`config.mk`:
```
export PLATFORM = asap7
export DESIGN_NAME = add_1p_rbuf
export DESIGN_NICKNAME = d
export VERILOG_FILES = /design/src/rtl/add_1p_pkg.sv /design/src/rtl/add_1p_rbuf_fifo.sv /design/src/rtl/add_1p_rbuf.sv
export SDC_FILE = /design/constraint.sdc
export NUM_CORES = 1
export LEC_CHECK = 0
export BUFFER_PORTS_ARGS = -buffer_cell BUFx2_ASAP7_75t_R
export CORE_UTILIZATION = 25
export CORNER = BC
export DETAILED_ROUTE_END_ITERATION = 12
export PLACE_DENSITY = 0.49
export SYNTH_ARGS = -nofsm -noshare
export SYNTH_HDL_FRONTEND = slang
export SYNTH_SLANG_ARGS = --single-unit
```
`constraint.sdc`:
```
# times in ps, capacitances in fF
create_clock -name clk -period 151 [get_ports clk]
set_clock_uncertainty 15 [all_clocks]
set_input_delay 7.55 -clock clk [delete_from_list [all_inputs] [get_ports clk]]
set_output_delay 7.55 -clock clk [all_outputs]
set_load 2 [all_outputs]
```
`src/rtl/add_1p_pkg.sv`:
```
// Shared definitions for the 15-bit pipelined adder add_1p and its result buffer.
package add_1p_pkg;
  localparam int W           = 15;
  localparam int LAT_DEFAULT = 1;
  typedef logic [W-1:0] sum_t;
endpackage

```
`src/rtl/add_1p_rbuf_fifo.sv`:
```
// First-word-fall-through result FIFO: storage, wrapping pointers and occupancy.
module add_1p_rbuf_fifo
  import add_1p_pkg::*;
#(
  parameter int DEPTH = 4,
  parameter int DW    = W
) (
  input  logic                     clk,
  input  logic                     reset,
  input  logic                     push_i,
  input  logic [DW-1:0]            wdata_i,
  input  logic                     pop_i,
  output logic [DW-1:0]            rdata_o,
  output logic                     nempty_o,
  output logic [$clog2(DEPTH):0]   occ_o
);
  localparam int AW = $clog2(DEPTH);

  logic [DW-1:0] mem [DEPTH];
  logic [AW-1:0] wr_q, wr_d, rd_q, rd_d;
  logic [AW:0]   occ_q, occ_d;
  logic          pop_ok;

  assign nempty_o = (occ_q != '0);
  assign pop_ok   = pop_i & nempty_o;
  assign occ_o    = occ_q;
  assign rdata_o  = nempty_o ? mem[rd_q] : '0;

  always_comb begin
    wr_d  = push_i ? wr_q + AW'(1) : wr_q;
    rd_d  = pop_ok ? rd_q + AW'(1) : rd_q;
    occ_d = occ_q;
    case ({push_i, pop_ok})
      2'b10:   occ_d = occ_q + (AW+1)'(1);
      2'b01:   occ_d = occ_q - (AW+1)'(1);
      default: occ_d = occ_q;
    endcase
  end

  always_ff @(posedge clk or posedge reset) begin
    if (reset) begin
      wr_q  <= '0;
      rd_q  <= '0;
      occ_q <= '0;
    end else begin
      wr_q  <= wr_d;
      rd_q  <= rd_d;
      occ_q <= occ_d;
    end
  end

  // Storage is deliberately not reset; empty reads are masked to zero above.
  always_ff @(posedge clk) begin
    if (push_i) mem[wr_q] <= wdata_i;
  end
endmodule

```
`src/rtl/add_1p_rbuf.sv`:
```
// Result-capture stage behind add_1p: valid pipe, credit-gated issue, FWFT output.
// Optional ADD_1P_RBUF_CNT_EN adds a 16-bit wrapping pop counter on result_count.
module add_1p_rbuf
  import add_1p_pkg::*;
#(
  parameter int LAT   = LAT_DEFAULT,
  parameter int DEPTH = 4,
  parameter int W     = add_1p_pkg::W
) (
  input  logic                   clk,
  input  logic                   reset,
  input  logic                   in_valid,
  output logic                   in_ready,
  input  logic [W-1:0]           sum,
  output logic [W-1:0]           out_data,
  output logic                   out_valid,
  input  logic                   out_ready,
  output logic [$clog2(DEPTH):0] occupancy
`ifdef ADD_1P_RBUF_CNT_EN
  ,
  output logic [15:0]            result_count
`endif
);
  logic [LAT-1:0] vpipe_q, vpipe_d;
  logic [7:0]     inflight;
  logic           issue, pop;

  assign issue = in_valid & in_ready;
  assign pop   = out_valid & out_ready;

  // Credit counts only registered state, so in_ready has no path from in_valid/out_ready.
  always_comb begin
    inflight = '0;
    for (int i = 0; i < LAT; i++) inflight = inflight + 8'(vpipe_q[i]);
  end
  assign in_ready = (8'(occupancy) + inflight) < 8'(DEPTH);

  always_comb begin
    vpipe_d    = '0;
    vpipe_d[0] = issue;
    for (int i = 1; i < LAT; i++) vpipe_d[i] = vpipe_q[i-1];
  end

  always_ff @(posedge clk or posedge reset) begin
    if (reset) vpipe_q <= '0;
    else       vpipe_q <= vpipe_d;
  end

  add_1p_rbuf_fifo #(.DEPTH(DEPTH), .DW(W)) u_fifo (
    .clk      (clk),
    .reset    (reset),
    .push_i   (vpipe_q[LAT-1]),
    .wdata_i  (sum),
    .pop_i    (out_ready),
    .rdata_o  (out_data),
    .nempty_o (out_valid),
    .occ_o    (occupancy)
  );

`ifdef ADD_1P_RBUF_CNT_EN
  logic [15:0] cnt_q;
  always_ff @(posedge clk or posedge reset) begin
    if (reset)    cnt_q <= '0;
    else if (pop) cnt_q <= cnt_q + 16'd1;
  end
  assign result_count = cnt_q;
`else
  logic unused_pop;
  assign unused_pop = pop;
`endif
endmodule

```
==> reports/results.ini, run 1 <==
[sta]
max_freq_mhz=4580
setup_ws_ps=-67.5
setup_viol=84
relSlewSlack=0.875
fin_crit_sh=1.45
hold_viol_final=0
worst_pin_slew_ps=39.9
slew_violations=0
rsz0062_at_grt=true
fin_crit_ps=218

[power_and_ir_drop]
p_seq_frac=0.316
swShare=0.354
p_sw_mw=1.73
report.power.total_mw=4.88
p_per_area_mw_per_mm2=72100
p_int_mw=3.15
power.leakage_nw=42.0
power.share.clock=0.112
ir_worst_vdd_mv=12.9
power_frac_comb=0.571

[clock_network]
cts_tree=built
root_buffer=BUFx4
cts_buffers=9
clk_pin_slew_ps=16
htree_levels=3
clk_latency_ps=46
cts_sinks=68
cts_buffer_depth=2

[placement]
place_congestion=0.520
dp_hpwl_um=771
portBuffers=38
place_worst_setup_slack_ps=-18.3

[synth]
synthArstFlopShare=0.118
yosys.cell_types.count=30
synth_seq_cells=68
synth_ff_type=DFFHQNx1
synth_top_cell_area_share=0.354
syn_avg_cell_area_sq_um=0.125
ys_warn_count=1
yosys.area.top_type=DFFHQNx1
synth.area.top_cells=DFFHQNx1, OA21x2, NAND2x1
postSynthCellCount=396
ys_seq_area_frac=0.416
syn_area_sq_um=49.4

[hold_path]
hp-class=input pin to flip-flop

[routing]
detail-route-antenna-nets=0
wl_m3_um=599
wl_per_cell_um=1.86
drc=0
routed_wl_um=1210
wl_m2_um=518
vias_per_cell=6.06
dr.pass1.iters=4
m4_length_um=44
drt-initial-drc-count=46
top_layer_used=M5
num_vias=3943

[global_routing]
first_global_vias=3765
grt_pass1_wl_um=1890
grt_usage=0.0581
grt_max_degree=29
grt-ovfl-total=0

[outcome]
status=finished with violations
violations=negative setup slack

[floorplanning]
dieHeight_um=16.1
start_util=0.256
chipWidth_um=16.1
pin_count=39
dieArea_sq_um=258
rows=51
core_sq_um=193

[setup_path]
start_kind=flip-flop
critPathKind=flip-flop to primary output
arrival_ps=196
worst_ep_required_time_ps=128
cp-end-kind=primary output
cp_max_fo=12
reg2reg_slack_ps=-26

[final_layout]
drive_gt1_frac=0.532
syn2layout_area_growth_pct=37.0
final_cell_mix=BUFx2, INVx1, DFFHQNx1, OA21x2, NAND2x1
fillers=936
n_antenna_cell=0
final_common_cell=BUFx2
finalNetCount=564

[flow_run]
max_cap_viol_count=0

==> power groups by stage <==
stage / registers [mW] / clock network (mW) / logic, mW
after floorplan: 1.50 / 0 / 1.98
after global placement: 1.54 / 0 / 2.43
after detailed placement: 1.54 / 0 / 2.45
after CTS: 1.52 / 0.553 / 2.72
after global routing: 1.56 / 0.577 / 2.90
final: 1.54 / 0.549 / 2.79
==> flip-flops by register name (all words and copies together), names as in the netlist <==
name / count
u_fifo.mem: 60
u_fifo.occ_o: 3
u_fifo.rd_q: 2
u_fifo.wr_q: 2
vpipe_q: 1
==> Yosys cell counts (all sizes together), types with 2 or more instances <==
cell type	number
INV	70
DFFHQN	60
NAND2	47
OA21	46
BUF	32
AO21	30
OA211	30
AND3	20
AND4	15
OR4	15
DFFASRHQN	8
XNOR2	5
OR3	4
AND2	3
NOR2	3
AOI21	2
==> repair_timing <==
item / in CTS / in global routing
setup buffers: 12 / 3
pin swaps: 7 / 5
hold endpoints to repair: 74 / 1
endpoints found under the setup margin: 84 / 87
gates cloned: 6 / 1
resized for setup: 38 / 18
hold buffers: 72 / 1
==> worst max-delay path, cell delays in order, from the launching register on <==
cell and delay, ps:
DFFASRHQNx1 46, BUFx6f 19, BUFx6f 17, NAND2x1 7
OA211x2 26, OA21x2 17, BUFx2 15
==> through the flow <==
step	instances	setup TNS [ps]	utilization	cell area, sq um	hold slack, ps
final	651	-1974	0.351	67.6	4.96
after floorplan	403	-190	-	50.1	-10.2
after global routing	651	-2357	0.351	67.6	1.92
after detailed placement	543	-795	0.293	56.4	4.85
after global placement	543	-743	0.293	56.4	4.93
after CTS	647	-1857	0.345	66.4	2.84
==> logic make-up (layout without fill, tap and decap cells) <==
group	count (synthesis)	after routing	synth area share
compound gates	111	111	0.234
xor+xnor	6	6	0.0195
other cells	1	8	0.000886
simple gates	108	110	0.210
buf+inv	102	246	0.120
flops	68	68	0.416
==> routing by layer <==
layer | GRT usage | vias up
M7 | 0 | -
M5 | 0.0256 | 0
M2 | 0.130 | 2161
M4 | 0.0110 | 43
M1 | - | 1610
M3 | 0.116 | 129
M6 | 0 | 0
==> layout make-up <==
cell class,count,area (sq um),area share
Clock buffer,15,1.87,0.0276
Timing Repair Buffer,161,14.5,0.214
Tie cell,8,0.350,0.00517
Tap cell,102,2.97,0.0440
Inverter,70,3.25,0.0481
Multi-Input combinational cell,227,24.2,0.357
Sequential cell,68,20.5,0.304
==> worst paths after layout <==
path                              startpoint                end  cells past startpoint
setup reg to reg             u_fifo.occ_o[0]    u_fifo.occ_o[2]                      6
hold reg to reg            u_fifo.mem[1][10]  u_fifo.mem[1][10]                      2
max in group asynchronous              reset    u_fifo.occ_o[0]                      7
min in group asynchronous              reset    u_fifo.occ_o[1]                      7
hold / removal                      in_valid            vpipe_q                      6
setup / recovery              u_fifo.rd_q[0]       out_data[12]                      6
No activity file was read; power rests on OpenSTA's default activity.
==> inputs of run 2 (changes only) <==
--- a/config.mk
+++ b/config.mk
@@ -5,9 +5,11 @@
 export SDC_FILE = /design/constraint.sdc
 export NUM_CORES = 1
 export LEC_CHECK = 0
+export ABC_AREA = 1
 export BUFFER_PORTS_ARGS = -buffer_cell BUFx2_ASAP7_75t_R
 export CORE_UTILIZATION = 25
 export CORNER = BC
+export CTS_BUF_LIST = BUFx8_ASAP7_75t_R
 export DETAILED_ROUTE_END_ITERATION = 12
 export PLACE_DENSITY = 0.49
 export SYNTH_ARGS = -nofsm -noshare
==> constraint.sdc (replaced) <==
# times in ps, capacitances in fF
create_clock -name clk -period 151 [get_ports clk]
set_clock_uncertainty 15 [all_clocks]
set_input_delay 15.1 -clock clk [delete_from_list [all_inputs] [get_ports clk]]
set_output_delay 15.1 -clock clk [all_outputs]
set_load 2 [all_outputs]
==> reports/results.ini, run 2 <==
[placement]
portBuffers=38  ; unchanged
place_worst_setup_slack_ps=-19.7  ; -1.39 ps
place_congestion=0.521  ; +0.19%
dp_hpwl_um=642  ; -17%

[clock_network]
cts_tree=built
htree_levels=3  ; unchanged
root_buffer=BUFx8
clk_pin_slew_ps=12  ; -4 ps
cts_buffer_depth=2  ; unchanged
clk_latency_ps=41  ; -5 ps
cts_buffers=9  ; unchanged
cts_sinks=68  ; unchanged

[sta]
hold_viol_final=0  ; unchanged
worst_pin_slew_ps=37.0  ; -2.95 ps
setup_ws_ps=-63.7  ; +3.78 ps
rsz0062_at_grt=true
relSlewSlack=0.884  ; +0.00923
max_freq_mhz=4660  ; +1.8%
fin_crit_ps=215  ; -3.78 ps
slew_violations=0  ; unchanged
setup_viol=86  ; +2.4%
fin_crit_sh=1.42  ; -0.0251

[final_layout]
drive_gt1_frac=0.612  ; +0.0805
largest_register_ffs=60  ; unchanged
n_antenna_cell=0  ; unchanged
syn2layout_area_growth_pct=43.6
final_common_cell=BUFx2
finalNetCount=481  ; -15%
final_cell_mix=BUFx2, OA21x2, AO21x1, DFFHQNx1, NAND2x2
top_register=u_fifo.mem
final_util=0.363  ; +0.0123

[synth]
yosys.area.top_type=DFFHQNx1
yosysMostFrequentCell=NAND2x1
postSynthCellCount=326  ; -18%
syn_avg_cell_area_sq_um=0.137  ; +9.9%
synthArstFlopShare=0.118  ; unchanged
syn_area_sq_um=44.7  ; -9.5%
yosys.cell_types.count=23  ; -23%
ys_seq_area_frac=0.460  ; +0.0437
synth_top_cell_area_share=0.392  ; +0.0372
synth.area.top_cells=DFFHQNx1, OA21x2, NAND2x1
synth_seq_cells=68  ; unchanged
synth_ff_type=DFFHQNx1
ys_warn_count=1  ; unchanged
yosys-top-cells-count=NAND2x1, OA21x2, AO21x1, DFFHQNx1

[setup_path]
cp_max_fo=16  ; +4
crit_path_max_incr_delay_ps=51  ; +4 ps
crit_buf_inv=2  ; -1
worst_ep_required_time_ps=121  ; -8 ps
critPathKind=flip-flop to primary output
cp_top_family=flip-flops
cp-end-kind=primary output
start_kind=flip-flop
critical-path-slowest-cell=DFFASRHQNx1
path_cells=BUFx5, AO21x1, AO21x1, AOI21x1, BUFx2
cp_common_cell=AO21x1
arrival_ps=185  ; -11 ps

[outcome]
violations=negative setup slack
status=finished with violations

[hold_path]
hp-class=input pin to flip-flop

[floorplanning]
chipWidth_um=15.4  ; -4.3%
start_util=0.253  ; -0.00318
core_sq_um=176  ; -8.4%
dieArea_sq_um=236  ; -8.4%
pin_count=39  ; unchanged
dieHeight_um=15.4  ; -4.3%
rows=49  ; -3.9%

[power_and_ir_drop]
p_per_area_mw_per_mm2=79400  ; +10%
report.power.total_mw=5.09  ; +4.3%
power.leakage_nw=41.2  ; -1.7%
ir_worst_vdd_mv=13.7  ; +5.9%

[routing]
detail-route-antenna-nets=0  ; unchanged
drt-initial-drc-count=45  ; -2.2%
routed_wl_um=1030  ; -15%
dr.pass1.iters=4  ; unchanged
num_vias=3264  ; -17%
drc=0  ; unchanged
vias_per_cell=5.78  ; -4.6%
wl_per_cell_um=1.83  ; -1.6%

[global_routing]
grt_max_degree=17  ; -41%
grt-ovfl-total=0  ; unchanged
grt_pass1_wl_um=1630  ; -14%
first_global_vias=3162  ; -16%
grt_usage=0.0571  ; -0.000969

[flow_run]
max_cap_viol_count=0  ; unchanged

## run 2: cell count changes in the layout (fill, tap and decap cells not counted), moves of 9 or more
cell     previous run  this run
BUFx8               0         9
AOI21x1             2        15
AND4x1             15         0
NAND2x1            31        16
BUFx4              10         0
AO21x1             30        60
OA211x2            30         0
OR4x1              15         1
NAND2x2            16        52
OA21x2             46        61
BUFx3              24        46
AND3x1             19         0
INVx1              64         5
BUFx2             107        68
## run 2: stage by stage
step           std cells  setup TNS [ps]  area (sq um)  hold slack [ps]
5_1_grt              565           -2681          64.1            0.522
3_5_place_dp         482           -1127          52.9             11.9
4_1_cts              555           -2172          60.8            0.419
3_3_place_gp         482           -1079          52.9             11.0
2_1_floorplan        333           -1211          45.9            -2.63
6_report             565           -2315          64.1             1.51
## run 2: cell families (layout without fill, tap and decap cells)
kind of cell    after synthesis  after routing  synth area share
compound gates              138            138             0.301
simple gates                 79             79             0.160
buf+inv                      33            167            0.0525
flops                        68             68             0.460
xor+xnor                      7              7            0.0255
other cells                   1              8          0.000979
## run 2: worst reg2reg max path: cells and delay by family, from the launching register on
kind	cells	stage delay, ps
buffers and inverters	3	54
AND/OR/NAND/NOR	3	42
flip-flops	1	42
AO/OA/AOI/OAI	1	16
## run 2: layer usage
metal,part of all wire,wire length [um],track usage
M5,0.026,27,0.0181
M6,0,0,0
M7,0,0,0
M4,0.051,53,0.0227
M3,0.49,503,0.109
M2,0.43,449,0.130
## run 2: power by group
part / internal, mW / total (mW) / switching (mW)
registers: 1.33 / 1.68 / 0.349
clock network: 0.286 / 0.553 / 0.267
logic: 1.66 / 2.86 / 1.20
total: 3.28 / 5.09 / 1.81
## run 2: cell type report
class	count	area, sq um
inverter	11	0.714
tap	98	2.86
multi-input combinational	224	25.0
tie	8	0.350
clock inverter	7	0.437
sequential	68	20.5
fill	884	112
clock buffer	9	1.57
timing repair buffer	140	12.7
## run 2: path summary, 6_finish.rpt
| check | from | endpoint | slack [ps] | depth (start not counted) |
|---|---|---|---|---|
| worst max-delay path | u_fifo.rd_q[1] | out_data[5] | -64 | 5 |
| worst min-delay path | sum[2] | u_fifo.mem[1][2] | 2 | 4 |
| worst max register to register | vpipe_q | u_fifo.mem[3][6] | -26 | 7 |
| worst min register to register | u_fifo.mem[1][2] | u_fifo.mem[1][2] | 30 | 2 |
| max in group asynchronous | reset | u_fifo.rd_q[1] | 98 | 6 |
| min in group asynchronous | reset | u_fifo.wr_q[0] | 9 | 6 |
## run 2: timing repair
item	in CTS	in global routing
setup buffers	10	12
hold buffers	39	0
setup endpoints to repair	86	85
pin swaps	7	9
resized for setup	45	49
cloned	8	0
hold endpoints to repair	73	0
==> inputs of run 3 (changes only) <==
--- a/config.mk
+++ b/config.mk
@@ -7,11 +7,11 @@
 export LEC_CHECK = 0
 export ABC_AREA = 1
 export BUFFER_PORTS_ARGS = -buffer_cell BUFx2_ASAP7_75t_R
-export CORE_UTILIZATION = 25
+export CORE_UTILIZATION = 30
 export CORNER = BC
 export CTS_BUF_LIST = BUFx8_ASAP7_75t_R
 export DETAILED_ROUTE_END_ITERATION = 12
-export PLACE_DENSITY = 0.49
+export PLACE_DENSITY = 0.55
 export SYNTH_ARGS = -nofsm -noshare
 export SYNTH_HDL_FRONTEND = slang
 export SYNTH_SLANG_ARGS = --single-unit
==> reports/results.ini, run 3 (synthesis results as in run 2) <==
[setup_path]
path_depth=6  ; +1
cp-end-kind=primary output
cp_top_family=flip-flops
path_cells=INVx2, BUFx3, AO21x1, AO21x1, AOI21x1, BUFx2
cp_max_fo=8  ; -8
r2r-end=u_fifo.occ_o[2]
r2r-start=u_fifo.occ_o[0]
rr_worst_depth=8  ; +1
endpoint=out_data[11]
arrival_ps=185  ; about the same
reg2reg_slack_ps=-24  ; +2 ps
start_kind=flip-flop
crit_buf_inv=3  ; +1
critical-path-slowest-cell=DFFASRHQNx1
worst_ep_required_time_ps=121  ; about the same
crit_path_max_incr_delay_ps=52  ; about the same
startpoint=u_fifo.rd_q[1]
cp_common_cell=AO21x1
critPathKind=flip-flop to primary output

[clock_network]
cts_tree=built
htree_levels=3  ; unchanged
clk_latency_ps=40  ; about the same
clk_pin_slew_ps=12  ; about the same
cts_sinks=68  ; unchanged
root_buffer=BUFx8
cts_buffers=9  ; unchanged
cts_buffer_depth=2  ; unchanged

[final_layout]
n_antenna_cell=0  ; unchanged
final_common_cell=BUFx2
finalNetCount=478  ; -0.62%
finalNonFillerCells=552  ; -2.3%
multi_input_area_sq_um=24.8  ; -0.47%
final_cell_mix=BUFx2, OA21x2, AO21x1, DFFHQNx1, NAND2x2
seqCellArea_sq_um=20.5  ; unchanged
final_cell_area_sq_um=63.4  ; -1.2%
drive_gt1_frac=0.606  ; -0.00682
syn2layout_area_growth_pct=41.9
largest_register_ffs=60  ; unchanged
fillers=739  ; -16%
final_util=0.439  ; +0.0756
top_register=u_fifo.mem

[power_and_ir_drop]
power_frac_comb=0.563  ; +0.002
p_int_mw=3.27  ; -0.25%
p_seq_frac=0.330  ; about the same
report.power.total_mw=5.08  ; -0.29%
p_sw_mw=1.81  ; -0.36%
power.leakage_nw=40.5  ; -1.9%
swShare=0.356  ; about the same
power.share.clock=0.107  ; -0.002
ir_worst_vdd_mv=13.3  ; -3.0%
p_per_area_mw_per_mm2=80100  ; +0.90%

[sta]
fin_crit_sh=1.43  ; +0.00409
setup_viol=85  ; -1.2%
rsz0062_at_grt=true
fin_crit_ps=215  ; +0.617 ps
setup_ws_ps=-64.3  ; -0.617 ps
max_freq_mhz=4640  ; -0.29%
relSlewSlack=0.881  ; -0.00371
setup_tns_ps=-2062  ; +253 ps
worst_pin_slew_ps=38.2  ; +1.19 ps
finalHoldWorstSlack_ps=1.55  ; +0.0488 ps
hold_viol_final=0  ; unchanged
slew_violations=0  ; unchanged

[global_routing]
grt_pass1_wl_um=1580  ; -3.3%
grt_usage=0.0647  ; +0.00757
grt-ovfl-total=0  ; unchanged
grt_max_degree=17  ; unchanged
first_global_vias=3217  ; +1.7%

[floorplanning]
start_util=0.309  ; +0.0563
core_sq_um=144  ; -18%
rows=44  ; -10%
chipWidth_um=14.2  ; -7.6%
pin_count=39  ; unchanged
dieArea_sq_um=202  ; -15%
dieHeight_um=14.2  ; -7.6%

[routing]
detail-route-antenna-nets=0  ; unchanged
num_vias=3279  ; +0.46%
vias_per_cell=5.94  ; +2.8%
drc=0  ; unchanged
routed_wl_um=997  ; -3.5%
wl_per_cell_um=1.81  ; -1.2%
dr.pass1.iters=3  ; -1
drt-initial-drc-count=45  ; unchanged

[placement]
place_congestion=0.520  ; -0.23%
portBuffers=38  ; unchanged
dpl-instance-area_sq_um=52.6  ; -0.50%
place_worst_setup_slack_ps=-21.0  ; -1.29 ps
dp_hpwl_um=595  ; -7.3%
place.detailed.instances=471  ; -2.3%

[hold_path]
hp-class=input pin to flip-flop

[flow_run]
max_cap_viol_count=0  ; unchanged

[outcome]
violations=negative setup slack
status=finished with violations

## run 3: cell types whose count changed in the layout (fill, tap and decap cells not counted), sizes merged
| cell | before | now |
|---|---|---|
| BUF | 149 | 146 |
## run 3: layer usage
layer	track usage	wire length, um
M7	0	0
M6	0	0
M5	0.0157	24
M4	0.0285	62
M3	0.126	481
M2	0.145	428
## run 3: cell type report
class                      instances  area share
sequential                        68       0.324
inverter                          11      0.0113
tie                                8     0.00552
timing repair buffer             137       0.195
clock inverter                     7     0.00667
multi-input combinational        224       0.392
clock buffer                       9      0.0248
tap                               88      0.0405
## run 3: worst min path at each step
stage                     slack, ps    start                 to  cells after the start
after CTS                         1  sum[12]  u_fifo.mem[1][12]                      4
after global routing            0.6   sum[7]   u_fifo.mem[0][7]                      4
final                             2   sum[7]   u_fifo.mem[0][7]                      4
after global placement           11    reset            vpipe_q                      2
after floorplan                  -3    reset    u_fifo.occ_o[0]                      1
after detailed placement         11    reset            vpipe_q                      2
## run 3: what timing repair did
action	in CTS	in global routing
gates cloned	10	0
endpoints found under the setup margin	84	85
pin swaps	14	5
setup buffers	13	6
hold buffers	39	0
gates resized for setup	48	42
endpoints found under the hold margin	72	0
## run 3: worst min-delay path, cell delays in order
cell and delay [ps]:
BUFx2 10, BUFx2 12, BUFx2 15, OA21x2 17
## run 3: power groups by stage
stage / clock network (mW) / registers, mW / logic [mW]
after global placement: 0 / 1.62 / 2.40
after global routing: 0.575 / 1.69 / 2.98
after floorplan: 0 / 1.60 / 1.90
after CTS: 0.553 / 1.61 / 2.73
final: 0.545 / 1.67 / 2.86
after detailed placement: 0 / 1.61 / 2.41
